$ cat config.mk
export PLATFORM = asap7
export DESIGN_NAME = uart_parity_engine_flat
export DESIGN_NICKNAME = d
export VERILOG_FILES = /design/src/rtl/uart_parity_engine_if.sv /design/src/rtl/uart_parity_engine.sv /design/src/flat_wrapper.sv
export SDC_FILE = /design/constraint.sdc
export NUM_CORES = 1
export LEC_CHECK = 0
export BUFFER_PORTS_ARGS = -buffer_cell BUFx2_ASAP7_75t_R
export CORE_MARGIN = 1
export CORE_UTILIZATION = 55
export CORNER = BC
export CTS_CLUSTER_DIAMETER = 50
export CTS_CLUSTER_SIZE = 14
export DETAILED_ROUTE_END_ITERATION = 16
export PLACE_DENSITY = 0.85
export SLEW_MARGIN = 30
export SYNTH_ARGS = -nofsm -noshare
export SYNTH_HDL_FRONTEND = slang
export SYNTH_SLANG_ARGS = --single-unit
$ cat constraint.sdc
# times in ps, capacitances in fF
create_clock -name clk_parity -period 260 [get_ports clk_parity]
set_clock_uncertainty 10 [all_clocks]
set_input_delay 52 -clock clk_parity [delete_from_list [all_inputs] [get_ports clk_parity]]
set_output_delay 52 -clock clk_parity [all_outputs]
set_load 1 [all_outputs]
$ cat src/rtl/uart_parity_engine_if.sv
// Bundled control/data/status signals of the UART parity generator/checker.
// The master side drives frames and modes; the slave side (the engine) returns results.
interface uart_parity_engine_if #(
  parameter int unsigned DATA_WIDTH = 8,
  parameter int unsigned CNT_WIDTH  = 8
);
  logic                  par_en_parity;
  logic [1:0]            par_mode_parity;
  logic                  chk_mode_parity;
  logic [DATA_WIDTH-1:0] p_data_parity;
  logic                  rx_par_bit_parity;
  logic                  data_valid_parity;
  logic                  clr_err_parity;
  logic                  par_bit_parity;
  logic                  par_valid_parity;
  logic                  par_err_parity;
  logic                  err_sticky_parity;
  logic [CNT_WIDTH-1:0]  err_cnt_parity;
  logic [CNT_WIDTH-1:0]  frm_cnt_parity;

  modport master (
    output par_en_parity, par_mode_parity, chk_mode_parity, p_data_parity,
           rx_par_bit_parity, data_valid_parity, clr_err_parity,
    input  par_bit_parity, par_valid_parity, par_err_parity, err_sticky_parity,
           err_cnt_parity, frm_cnt_parity
  );

  modport slave (
    input  par_en_parity, par_mode_parity, chk_mode_parity, p_data_parity,
           rx_par_bit_parity, data_valid_parity, clr_err_parity,
    output par_bit_parity, par_valid_parity, par_err_parity, err_sticky_parity,
           err_cnt_parity, frm_cnt_parity
  );
endinterface

$ cat src/rtl/uart_parity_engine.sv
// Parametrised UART parity generator (TX) / checker (RX) with saturating error statistics.
// Two stages: capture of data/modes, then a registered result one cycle later.
module uart_parity_engine #(
  parameter int unsigned DATA_WIDTH = 8,
  parameter int unsigned CNT_WIDTH  = 8
) (
  input  logic                 clk_parity,
  input  logic                 rst_parity,
  uart_parity_engine_if.slave  bus
);

  typedef enum logic [1:0] {
    PAR_EVEN  = 2'b00,
    PAR_ODD   = 2'b01,
    PAR_MARK  = 2'b10,
    PAR_SPACE = 2'b11
  } par_mode_e;

  // Capture stage
  logic [DATA_WIDTH-1:0] data_q, data_d;
  logic                  rx_q, rx_d;
  par_mode_e             mode_q, mode_d;
  logic                  chk_q, chk_d;
  logic                  cap_q, cap_d;

  // Result stage
  logic                  par_bit_q, par_bit_d;
  logic                  valid_q, valid_d;
  logic                  err_q, err_d;
  logic                  sticky_q, sticky_d;
  logic [CNT_WIDTH-1:0]  err_cnt_q, err_cnt_d;
  logic [CNT_WIDTH-1:0]  frm_cnt_q, frm_cnt_d;

  logic capture;
  logic exp_bit;
  logic mismatch;
  logic chk_res;

  function automatic logic [CNT_WIDTH-1:0] sat_inc(input logic [CNT_WIDTH-1:0] v);
    return (v == '1) ? v : v + 1'b1;
  endfunction

  assign capture = bus.data_valid_parity & bus.par_en_parity;

  always_comb begin
    exp_bit = 1'b0;
    case (mode_q)
      PAR_EVEN:  exp_bit = ^data_q;
      PAR_ODD:   exp_bit = ~(^data_q);
      PAR_MARK:  exp_bit = 1'b1;
      PAR_SPACE: exp_bit = 1'b0;
      default:   exp_bit = 1'b0;
    endcase
  end

  assign mismatch = exp_bit ^ rx_q;
  assign chk_res  = cap_q & chk_q;

  always_comb begin
    data_d    = data_q;
    rx_d      = rx_q;
    mode_d    = mode_q;
    chk_d     = chk_q;
    cap_d     = capture;
    if (capture) begin
      data_d = bus.p_data_parity;
      rx_d   = bus.rx_par_bit_parity;
      mode_d = par_mode_e'(bus.par_mode_parity);
      chk_d  = bus.chk_mode_parity;
    end

    par_bit_d = cap_q ? exp_bit : par_bit_q;
    valid_d   = cap_q;
    err_d     = chk_res & mismatch;

    // A clear on the same edge as a check result wipes history first, then counts the result.
    frm_cnt_d = bus.clr_err_parity ? '0   : frm_cnt_q;
    err_cnt_d = bus.clr_err_parity ? '0   : err_cnt_q;
    sticky_d  = bus.clr_err_parity ? 1'b0 : sticky_q;
    if (chk_res) begin
      frm_cnt_d = sat_inc(frm_cnt_d);
      if (mismatch) begin
        err_cnt_d = sat_inc(err_cnt_d);
        sticky_d  = 1'b1;
      end
    end
  end

  always_ff @(posedge clk_parity or negedge rst_parity) begin
    if (!rst_parity) begin
      data_q    <= '0;
      rx_q      <= 1'b0;
      mode_q    <= PAR_EVEN;
      chk_q     <= 1'b0;
      cap_q     <= 1'b0;
      par_bit_q <= 1'b0;
      valid_q   <= 1'b0;
      err_q     <= 1'b0;
      sticky_q  <= 1'b0;
      err_cnt_q <= '0;
      frm_cnt_q <= '0;
    end else begin
      data_q    <= data_d;
      rx_q      <= rx_d;
      mode_q    <= mode_d;
      chk_q     <= chk_d;
      cap_q     <= cap_d;
      par_bit_q <= par_bit_d;
      valid_q   <= valid_d;
      err_q     <= err_d;
      sticky_q  <= sticky_d;
      err_cnt_q <= err_cnt_d;
      frm_cnt_q <= frm_cnt_d;
    end
  end

  // Disable masks the visible bit only; the held result returns on re-enable.
  assign bus.par_bit_parity    = par_bit_q & bus.par_en_parity;
  assign bus.par_valid_parity  = valid_q;
  assign bus.par_err_parity    = err_q;
  assign bus.err_sticky_parity = sticky_q;
  assign bus.err_cnt_parity    = err_cnt_q;
  assign bus.frm_cnt_parity    = frm_cnt_q;

endmodule

$ cat src/flat_wrapper.sv
// flat-port wrapper written by rule: the top's interface ports become plain ports
module uart_parity_engine_flat 
#(
  parameter int unsigned DATA_WIDTH = 8,
  parameter int unsigned CNT_WIDTH  = 8
)
  (clk_parity, rst_parity, bus_par_en_parity, bus_par_mode_parity, bus_chk_mode_parity, bus_p_data_parity, bus_rx_par_bit_parity, bus_data_valid_parity, bus_clr_err_parity, bus_par_bit_parity, bus_par_valid_parity, bus_par_err_parity, bus_err_sticky_parity, bus_err_cnt_parity, bus_frm_cnt_parity);
  uart_parity_engine_if #(.DATA_WIDTH(DATA_WIDTH), .CNT_WIDTH(CNT_WIDTH)) bus_i ();
  input  logic clk_parity;
  input  logic rst_parity;
  input wire logic [$bits(bus_i.par_en_parity)-1:0] bus_par_en_parity;
  input wire logic [$bits(bus_i.par_mode_parity)-1:0] bus_par_mode_parity;
  input wire logic [$bits(bus_i.chk_mode_parity)-1:0] bus_chk_mode_parity;
  input wire logic [$bits(bus_i.p_data_parity)-1:0] bus_p_data_parity;
  input wire logic [$bits(bus_i.rx_par_bit_parity)-1:0] bus_rx_par_bit_parity;
  input wire logic [$bits(bus_i.data_valid_parity)-1:0] bus_data_valid_parity;
  input wire logic [$bits(bus_i.clr_err_parity)-1:0] bus_clr_err_parity;
  output wire logic [$bits(bus_i.par_bit_parity)-1:0] bus_par_bit_parity;
  output wire logic [$bits(bus_i.par_valid_parity)-1:0] bus_par_valid_parity;
  output wire logic [$bits(bus_i.par_err_parity)-1:0] bus_par_err_parity;
  output wire logic [$bits(bus_i.err_sticky_parity)-1:0] bus_err_sticky_parity;
  output wire logic [$bits(bus_i.err_cnt_parity)-1:0] bus_err_cnt_parity;
  output wire logic [$bits(bus_i.frm_cnt_parity)-1:0] bus_frm_cnt_parity;
  assign bus_i.par_en_parity = bus_par_en_parity;
  assign bus_i.par_mode_parity = bus_par_mode_parity;
  assign bus_i.chk_mode_parity = bus_chk_mode_parity;
  assign bus_i.p_data_parity = bus_p_data_parity;
  assign bus_i.rx_par_bit_parity = bus_rx_par_bit_parity;
  assign bus_i.data_valid_parity = bus_data_valid_parity;
  assign bus_i.clr_err_parity = bus_clr_err_parity;
  assign bus_par_bit_parity = bus_i.par_bit_parity;
  assign bus_par_valid_parity = bus_i.par_valid_parity;
  assign bus_par_err_parity = bus_i.par_err_parity;
  assign bus_err_sticky_parity = bus_i.err_sticky_parity;
  assign bus_err_cnt_parity = bus_i.err_cnt_parity;
  assign bus_frm_cnt_parity = bus_i.frm_cnt_parity;
  uart_parity_engine #(.DATA_WIDTH(DATA_WIDTH), .CNT_WIDTH(CNT_WIDTH)) u_core (.clk_parity(clk_parity), .rst_parity(rst_parity), .bus(bus_i));
endmodule
; Word level (Yosys, flattened, before mapping)
; Cells that the tools add are included.
[word_totals]
ff_bits = 33
out_inout_bits = 20
in_bits = 17
wordCells = 37
[op_classes]
bitwise = 6
muxes = 11
add_sub_neg = 2
reduce_logical = 2
n_eq_ne = 5
[ops]
columns = cell, count
row1 = $mux W8, 7
row2 = $add A8 B1 Y8 const B, 2
row3 = $eq A8 B8 Y1 const B, 2
row4 = $reduce_xor A8 Y1, 1
row5 = $and A1 B1 Y1, 4
row6 = $eq A2 B2 Y1 const B, 2
row7 = $pmux W1 S4, 1
row8 = $mux W1, 3
row9 = $eq A2 B1 Y1 const B, 1
row10 = $logic_not A2 Y1, 1
row11 = $not A1 Y1, 1
row12 = $xor A1 B1 Y1, 1

; Longest topological paths before layout
; Gate-level depths: netlist (run 1).
[logic_depth]
depth_word = 6
ltp_mapped = 8
mapped_depth_nobuf = 7

; Worst setup path before layout (run 1)
; OpenSTA, ideal clock, no wires.
[synth_timing]
path_type = in2reg
start = input port bus_clr_err_parity
end = register u_core.frm_cnt_q[3], in the netlist u_core.bus.frm_cnt_parity[3]
path_stages = 8
path_buffers = 1
setup_slack_ps = 26.1
arrival_ps = 209.2
required_time_ps = 235.3
setup_time_ps = 14.7
cell_sequence = BUFx3 OR3x1 OR2x2 OR4x1 AND3x2 NAND2x1 OR2x2 XNOR2x2
[synth_via]
elab_chain_cells = 4
word_cells_on_any_way = 5
classes_between = 1 x add/sub / 1 x eq/ne / 3 x mux
[synth_rtl]
columns = element, line_no
row1 = start: declaration, flat_wrapper.sv:17  ; input wire logic [$bits(bus_i.clr_err_parity)-1:0] bus_clr_err_parity;
row2 = $mux W8 (*), uart_parity_engine.sv:77  ; frm_cnt_d = bus.clr_err_parity ? '0 : frm_cnt_q;
row3 = $add A8 B1 Y8 or $eq A8 B8 Y1 (tied branches), uart_parity_engine.sv:40  ; return (v == '1) ? v : v + 1'b1;
row4 = $mux W8, uart_parity_engine.sv:40
row5 = $mux W8 (*), uart_parity_engine.sv:80  ; if (chk_res) begin
row6 = named net u_core.frm_cnt_d[3], uart_parity_engine.sv:32  ; logic [CNT_WIDTH-1:0] frm_cnt_q, frm_cnt_d;
row7 = end signal: assignment, uart_parity_engine.sv:113  ; frm_cnt_q <= frm_cnt_d;
row8 = end: declaration, uart_parity_engine.sv:32
; Mark *: on every way through the listed nets, which the timed path passes. The rest lies on a longest branch.
; A chain may end at the register's enable or synchronous reset.

; Worst setup path after layout (run 1)
[layout_timing]
start = register u_core.data_q[1]
end = register u_core.err_cnt_q[4], in the netlist u_core.bus.err_cnt_parity[4]
[layout_via]
elab_chain_cells = 6
[layout_rtl]
columns = element, line_no
row1 = start: declaration, uart_parity_engine.sv:20  ; logic [DATA_WIDTH-1:0] data_q, data_d;
row2 = start signal: assignment, uart_parity_engine.sv:103  ; data_q <= data_d;
row3 = $reduce_xor A8 Y1 (*), "uart_parity_engine.sv:48, uart_parity_engine.sv:49"
row4 = $not A1 Y1, uart_parity_engine.sv:49  ; PAR_ODD: exp_bit = ~(^data_q);
row5 = $pmux W1 S4 (*), uart_parity_engine.sv:47  ; case (mode_q)
row6 = $xor A1 B1 Y1 (*), uart_parity_engine.sv:56  ; assign mismatch = exp_bit ^ rx_q;
row7 = $mux W8 (*), uart_parity_engine.sv:82  ; if (mismatch) begin
row8 = $mux W8 (*), uart_parity_engine.sv:80
row9 = named net u_core.err_cnt_d[4], uart_parity_engine.sv:31  ; logic [CNT_WIDTH-1:0] err_cnt_q, err_cnt_d;
row10 = end signal: assignment, uart_parity_engine.sv:112  ; err_cnt_q <= err_cnt_d;
row11 = end: declaration, uart_parity_engine.sv:31
; Marked as above.

==> results of run 1 <==
-- sequential cells by signal, indices dropped and copies added, names as in the netlist --
register and count:
u_core.bus.err_sticky_parity 1, u_core.bus.par_err_parity 1, u_core.chk_q 1, u_core.mode_q 2, u_core.rx_q 1, u_core.data_q 8
u_core.bus.frm_cnt_parity 8, u_core.cap_q 1, u_core.par_bit_q 1, u_core.bus.par_valid_parity 1, u_core.bus.err_cnt_parity 8
-- layer usage --
metal  vias to the layer above  GRT usage  share of wire
M4                          23     0.0349          0.085
M6                           0          0              0
M7                           -          0              0
M2                         900      0.128           0.35
M5                           0     0.0253          0.045
M3                          86      0.147           0.52
M1                         665          -              -
-- power by group --
group          switching (W)  total [W]  internal [W]
Clock              0.0000640   0.000114     0.0000500
Combinational      0.0000577   0.000120     0.0000624
Sequential         0.0000161   0.000167      0.000151
-- worst max-delay path: stages (launching register included) --
cell         delay (ps)
DFFASRHQNx1          51
XNOR2x1              20
XNOR2x2              28
XNOR2x1              20
NAND3x1              19
AO21x1               39
OR2x2                25
AO32x1               18
-- per-stage QoR --
step	util	instances
global route	0.715	295
CTS	0.715	295
finish	0.715	295
global placement	0.699	287
floorplan	-	204
detailed placement	0.699	287
-- how the worst max path moves through the flow --
| stage | start | endpoint | slack [ps] | depth (start not counted) |
|---|---|---|---|---|
| 6_report | u_core.data_q[1] | u_core.bus.err_cnt_parity[4] | 14 | 7 |
| 3_5_place_dp | u_core.data_q[3] | u_core.bus.err_cnt_parity[5] | 18 | 7 |
| 3_3_place_gp | u_core.data_q[3] | u_core.bus.err_cnt_parity[6] | 20 | 7 |
| 5_1_grt | u_core.data_q[1] | u_core.bus.err_cnt_parity[5] | 9 | 7 |
| 4_1_cts | u_core.data_q[1] | u_core.bus.err_cnt_parity[5] | 14 | 7 |
| 2_1_floorplan | bus_clr_err_parity | u_core.bus.frm_cnt_parity[3] | 26 | 8 |
-- cells in the final DEF (no fill, tap or decap), drive strengths merged --
master     synthesis  final
BUF                4     46
NOR2              18     18
DFFASRHQN         33     33
OA21               5      5
OAI22              2      2
AOI22              1      1
AO21              18     18
AO22               3      3
NAND2              8      8
OAI21              3      3
TIEHI              1     33
AO32               2      2
XNOR2             10     10
AND3               7      7
OR3               10     10
OR4                6      6
AND2               3      3
NOR3               1      1
OR2                8      8
NAND3              1      1
INV               28     29
-- cell type report --
| type | instances | area [sq um] | share of cell area |
|---|---|---|---|
| clock inverter | 1 | 0.0729 | 0.00235 |
| clock buffer | 7 | 0.612 | 0.0197 |
| multi-input combinational | 106 | 10.9 | 0.350 |
| inverter | 28 | 1.24 | 0.0399 |
| sequential | 33 | 12.5 | 0.403 |
| tap | 48 | 1.40 | 0.0451 |
| tie | 33 | 1.44 | 0.0465 |
| timing repair buffer | 39 | 2.89 | 0.0930 |
-- kinds of logic after synthesis --
| kind of cell | count (synthesis) | synth area share |
|---|---|---|
| XOR/XNOR | 10 | 0.0664 |
| other | 1 | 0.00175 |
| flip-flops | 33 | 0.500 |
| buffers and inverters | 32 | 0.0646 |
| AND/OR/NAND/NOR | 62 | 0.227 |
| AO/OA/AOI/OAI | 34 | 0.141 |
==> flow_summary.yaml, run 1 <==
outcome:
  status: "finished clean"
critical_path:
  crit_fanout: 10
  setup.worst_path.class: "reg2reg"
  critPathCaptureType: "register"
  r2r_cells: 7
  cp.arrival_ps: 259
  crit_required_ps: 273
  cp-start-kind: "register"
  rrSetupSlack_ps: 14
  r2r-end: "u_core.bus.err_cnt_parity[4]"
  r2r_start: "u_core.data_q[1]"
clock_tree:
  cts_resized: 0
  cts_made_buffers: 5
  clock_path_buffers: 2
  htreeDepth: 2
  cts_setup_buffers: 0
  clock_latency_ps: 38
  cts_tree: "done"
  clock-sinks: 33
  cts-root-buf: "BUFx2"
  clk_pin_slew_ps: 23
  postCtsHoldBufs: 0
synthesis:
  synth_top_cell_area_share: 0.500
  yosysMostFrequentCell: "DFFASRHQNx1"
  synth-async-reset-ratio: 1.00
  ys_ff_latch: 33
  synth_flop_cell: "DFFASRHQNx1"
  synth_top_cell_by_area: "DFFASRHQNx1"
  ys_seq_area_frac: 0.500
  syn_area_sq_um: 25.0
  netlist_instances: 172
  synth.distinct_cells: 28
  post_synth.cell_area_avg_sq_um: 0.146
  synthTopCellsByCount: "DFFASRHQNx1 (33), INVx1 (27), NOR2x1 (18), AO21x1 (17), OR3x1 (10)"
  yosys-top-cells-area: "DFFASRHQNx1 (50%), NOR2x1 (6.3%), AO21x1 (5.9%), INVx1 (4.7%), XNOR2x2 (3.8%)"
  yosysWarningCount: 1
drt:
  via_count: 1674
  wl_m2_um: 138
  viasPerCell: 5.67
  wl_m3_um: 207
  antenna_left: 0
  drc: 0
  drt_iter0_drc: 8
  dr.pass1.iters: 2
  wl_per_cell_um: 1.35
  wl_um: 398
  wl_m4_um: 34
floorplan:
  fp.dieW_um: 8.75
  start_util: 0.577
  core_area_sq_um: 43.4
  rows: 24
  die-height_um: 8.75
  io_pins: 37
  die_area_sq_um: 76.5
sta:
  fin_crit_sh: 0.945
  hold_viol_final: 0
  slew_viol_final: 0
  finalCriticalPeriod_ps: 246
  fin_ws_ps: 14.2
  setup_violations: 0
  fin_setup_tns_ps: 0
  tightest_slew_ps: 106
  fmax_mhz: 4070
  max-slew-margin-rel: 0.670
  holdWs_ps: 14.3
  rsz0062_at_grt: "false"
layout:
  finalNetCount: 263
  final_cell_area_sq_um: 31.0
  fill_cells: 238
  drive_above_1_share: 0.296
  diodes: 0
  area_growth_pct: 23.9
power_and_ir_drop:
  power_w: 0.000401
  p_per_area_nw_per_um2: 12900
  vdd_ir_drop_max_mv: 2.80
  power_leakage_nw: 14.6
hold_path:
  hold_path_class: "in2reg"
  hp-start: "bus_rx_par_bit_parity"
  worstHoldEndpoint: "u_core.rx_q"
  hold_depth: 2
placed_design:
  placed_area_sq_um: 30.3
  io_buffer_count: 36
  routabilityCongestion: 0.519
  dpl_worst_slack_ps: 18.0
  dp_hpwl_um: 313
grt:
  grt_pass1_vias: 1653
  grt-ovfl-total: 0
  grt_pass1_wl_um: 677
  grt_max_degree: 34
  track_usage: 0.0685
run:
  drv_cap: 0
Power figures use the tool's default switching activity.
==> run 2, diff against run 1 <==
CORE_MARGIN = not set   (was 1)
clock period = 280 ps   (was 260 ps; I/O delays follow)
==> flow_summary.yaml, run 2 (same netlist as run 1, synthesis figures left out) <==
layout:
  finalNetCount: 261
  final_cell_mix: "BUFx2 (41), DFFASRHQNx1 (33), TIEHIx1 (33), INVx1 (27), NOR2x1 (18)"
  area_growth_pct: 24.3
  stdcell_count: 293
  drive_above_1_share: 0.290
  layout_commonest_cell: "BUFx2"
  diodes: 0
  fill_cells: 227
placed_design:
  dpl_worst_slack_ps: 29.8
  io_buffer_count: 36
  routabilityCongestion: 0.491
  place_inst: 285
  dp_hpwl_um: 306
drt:
  drt_iter0_drc: 17
  dr.pass1.iters: 3
  antenna_left: 0
  drc: 0
  wl_per_cell_um: 1.35
  viasPerCell: 5.66
  via_count: 1658
  wl_um: 396
critical_path:
  r2r_start: "u_core.data_q[3]"
  setup.worst_path.class: "reg2reg"
  endpoint: "u_core.bus.err_cnt_parity[5]"
  r2r-end: "u_core.bus.err_cnt_parity[5]"
  critPathCaptureType: "register"
  r2r_cells: 7
  cp-start-kind: "register"
  crit_fanout: 10
  rrSetupSlack_ps: 35
  crit_required_ps: 295
  cp.arrival_ps: 260
  worstSetupStartpoint: "u_core.data_q[3]"
sta:
  hold_viol_final: 0
  fmax_mhz: 4080
  fin_setup_tns_ps: 0
  fin_crit_sh: 0.876
  finalCriticalPeriod_ps: 245
  max-slew-margin-rel: 0.637
  slew_viol_final: 0
  fin_ws_ps: 34.8
  setup_violations: 0
  tightest_slew_ps: 116
  rsz0062_at_grt: "false"
clock_tree:
  clk_pin_slew_ps: 24
  cts-root-buf: "BUFx2"
  clock-sinks: 33
  clock_latency_ps: 38
  cts_tree: "done"
  clock_path_buffers: 2
  htreeDepth: 2
  postCtsHoldBufs: 0
  cts_made_buffers: 5
  cts_setup_buffers: 0
  cts_resized: 0
hold_path:
  hold_path_class: "in2reg"
floorplan:
  die-height_um: 8.75
  die_area_sq_um: 76.5
  fp.dieW_um: 8.75
  core_area_sq_um: 43.4
  rows: 24
  io_pins: 37
  start_util: 0.577
power_and_ir_drop:
  power_leakage_nw: 14.8
  p_per_area_nw_per_um2: 13000
  vdd_ir_drop_max_mv: 2.53
  power_w: 0.000406
grt:
  grt_pass1_vias: 1622
  grt_max_degree: 34
  grt-ovfl-total: 0
  grt_pass1_wl_um: 666
  track_usage: 0.0669
outcome:
  status: "finished clean"
run:
  drv_cap: 0
[run 2: changes by cell type in the layout (fill, tap and decap cells not counted)]
cell,before,now
BUFx2,42,41
BUFx8,1,2
BUFx3,3,1
INVx3,1,0
BUFx12,0,1
[run 2: where the power goes]
group / switching (W) / internal [W]
Combinational: 0.0000531 / 0.0000573
Sequential: 0.0000149 / 0.000140
Clock: 0.0000604 / 0.0000800
[run 2: worst min-delay path by stage]
stage	from	end	slack, ps	cells after the start
after CTS	bus_p_data_parity[5]	u_core.data_q[5]	18	2
after floorplan	rst_parity	u_core.bus.err_cnt_parity[0]	29	0
after detailed placement	u_core.cap_q	u_core.bus.par_valid_parity	34	1
after global routing	bus_p_data_parity[5]	u_core.data_q[5]	16	2
after global placement	u_core.cap_q	u_core.bus.par_valid_parity	31	1
final	bus_p_data_parity[5]	u_core.data_q[5]	18	2
[run 2: layer usage]
layer  GRT usage  part of all wire  wire length (um)
M4        0.0354             0.086                34
M2         0.129              0.35               139
M6             0                 0                 0
M3         0.137              0.52               204
M5        0.0269             0.045                18
M7             0                 0                 0
[run 2: area by class of cell]
class	instances	area, sq um	share of cell area
Clock buffer	8	0.948	0.0305
Inverter	28	1.24	0.0398
Multi-Input combinational cell	106	10.9	0.349
Sequential cell	33	12.5	0.402
Tap cell	48	1.40	0.0450
Tie cell	33	1.44	0.0464
Timing Repair Buffer	37	2.71	0.0872
[run 2: through the flow]
step / utilization / hold WS (ps) / area, sq um
floorplan: - / 29.1 / 26.4
global placement: 0.695 / 31.5 / 30.2
detailed placement: 0.695 / 33.6 / 30.2
CTS: 0.717 / 17.6 / 31.1
global route: 0.717 / 15.5 / 31.1
finish: 0.717 / 17.6 / 31.1
[run 2: worst max-delay path, stage by stage, from the launching register on]
cell and delay [ps]:
DFFASRHQNx1 51, XNOR2x1 21, XNOR2x2 28, XNOR2x1 20
AO21x2 23, AO21x1 37, OR3x1 30, AOI22x1 11
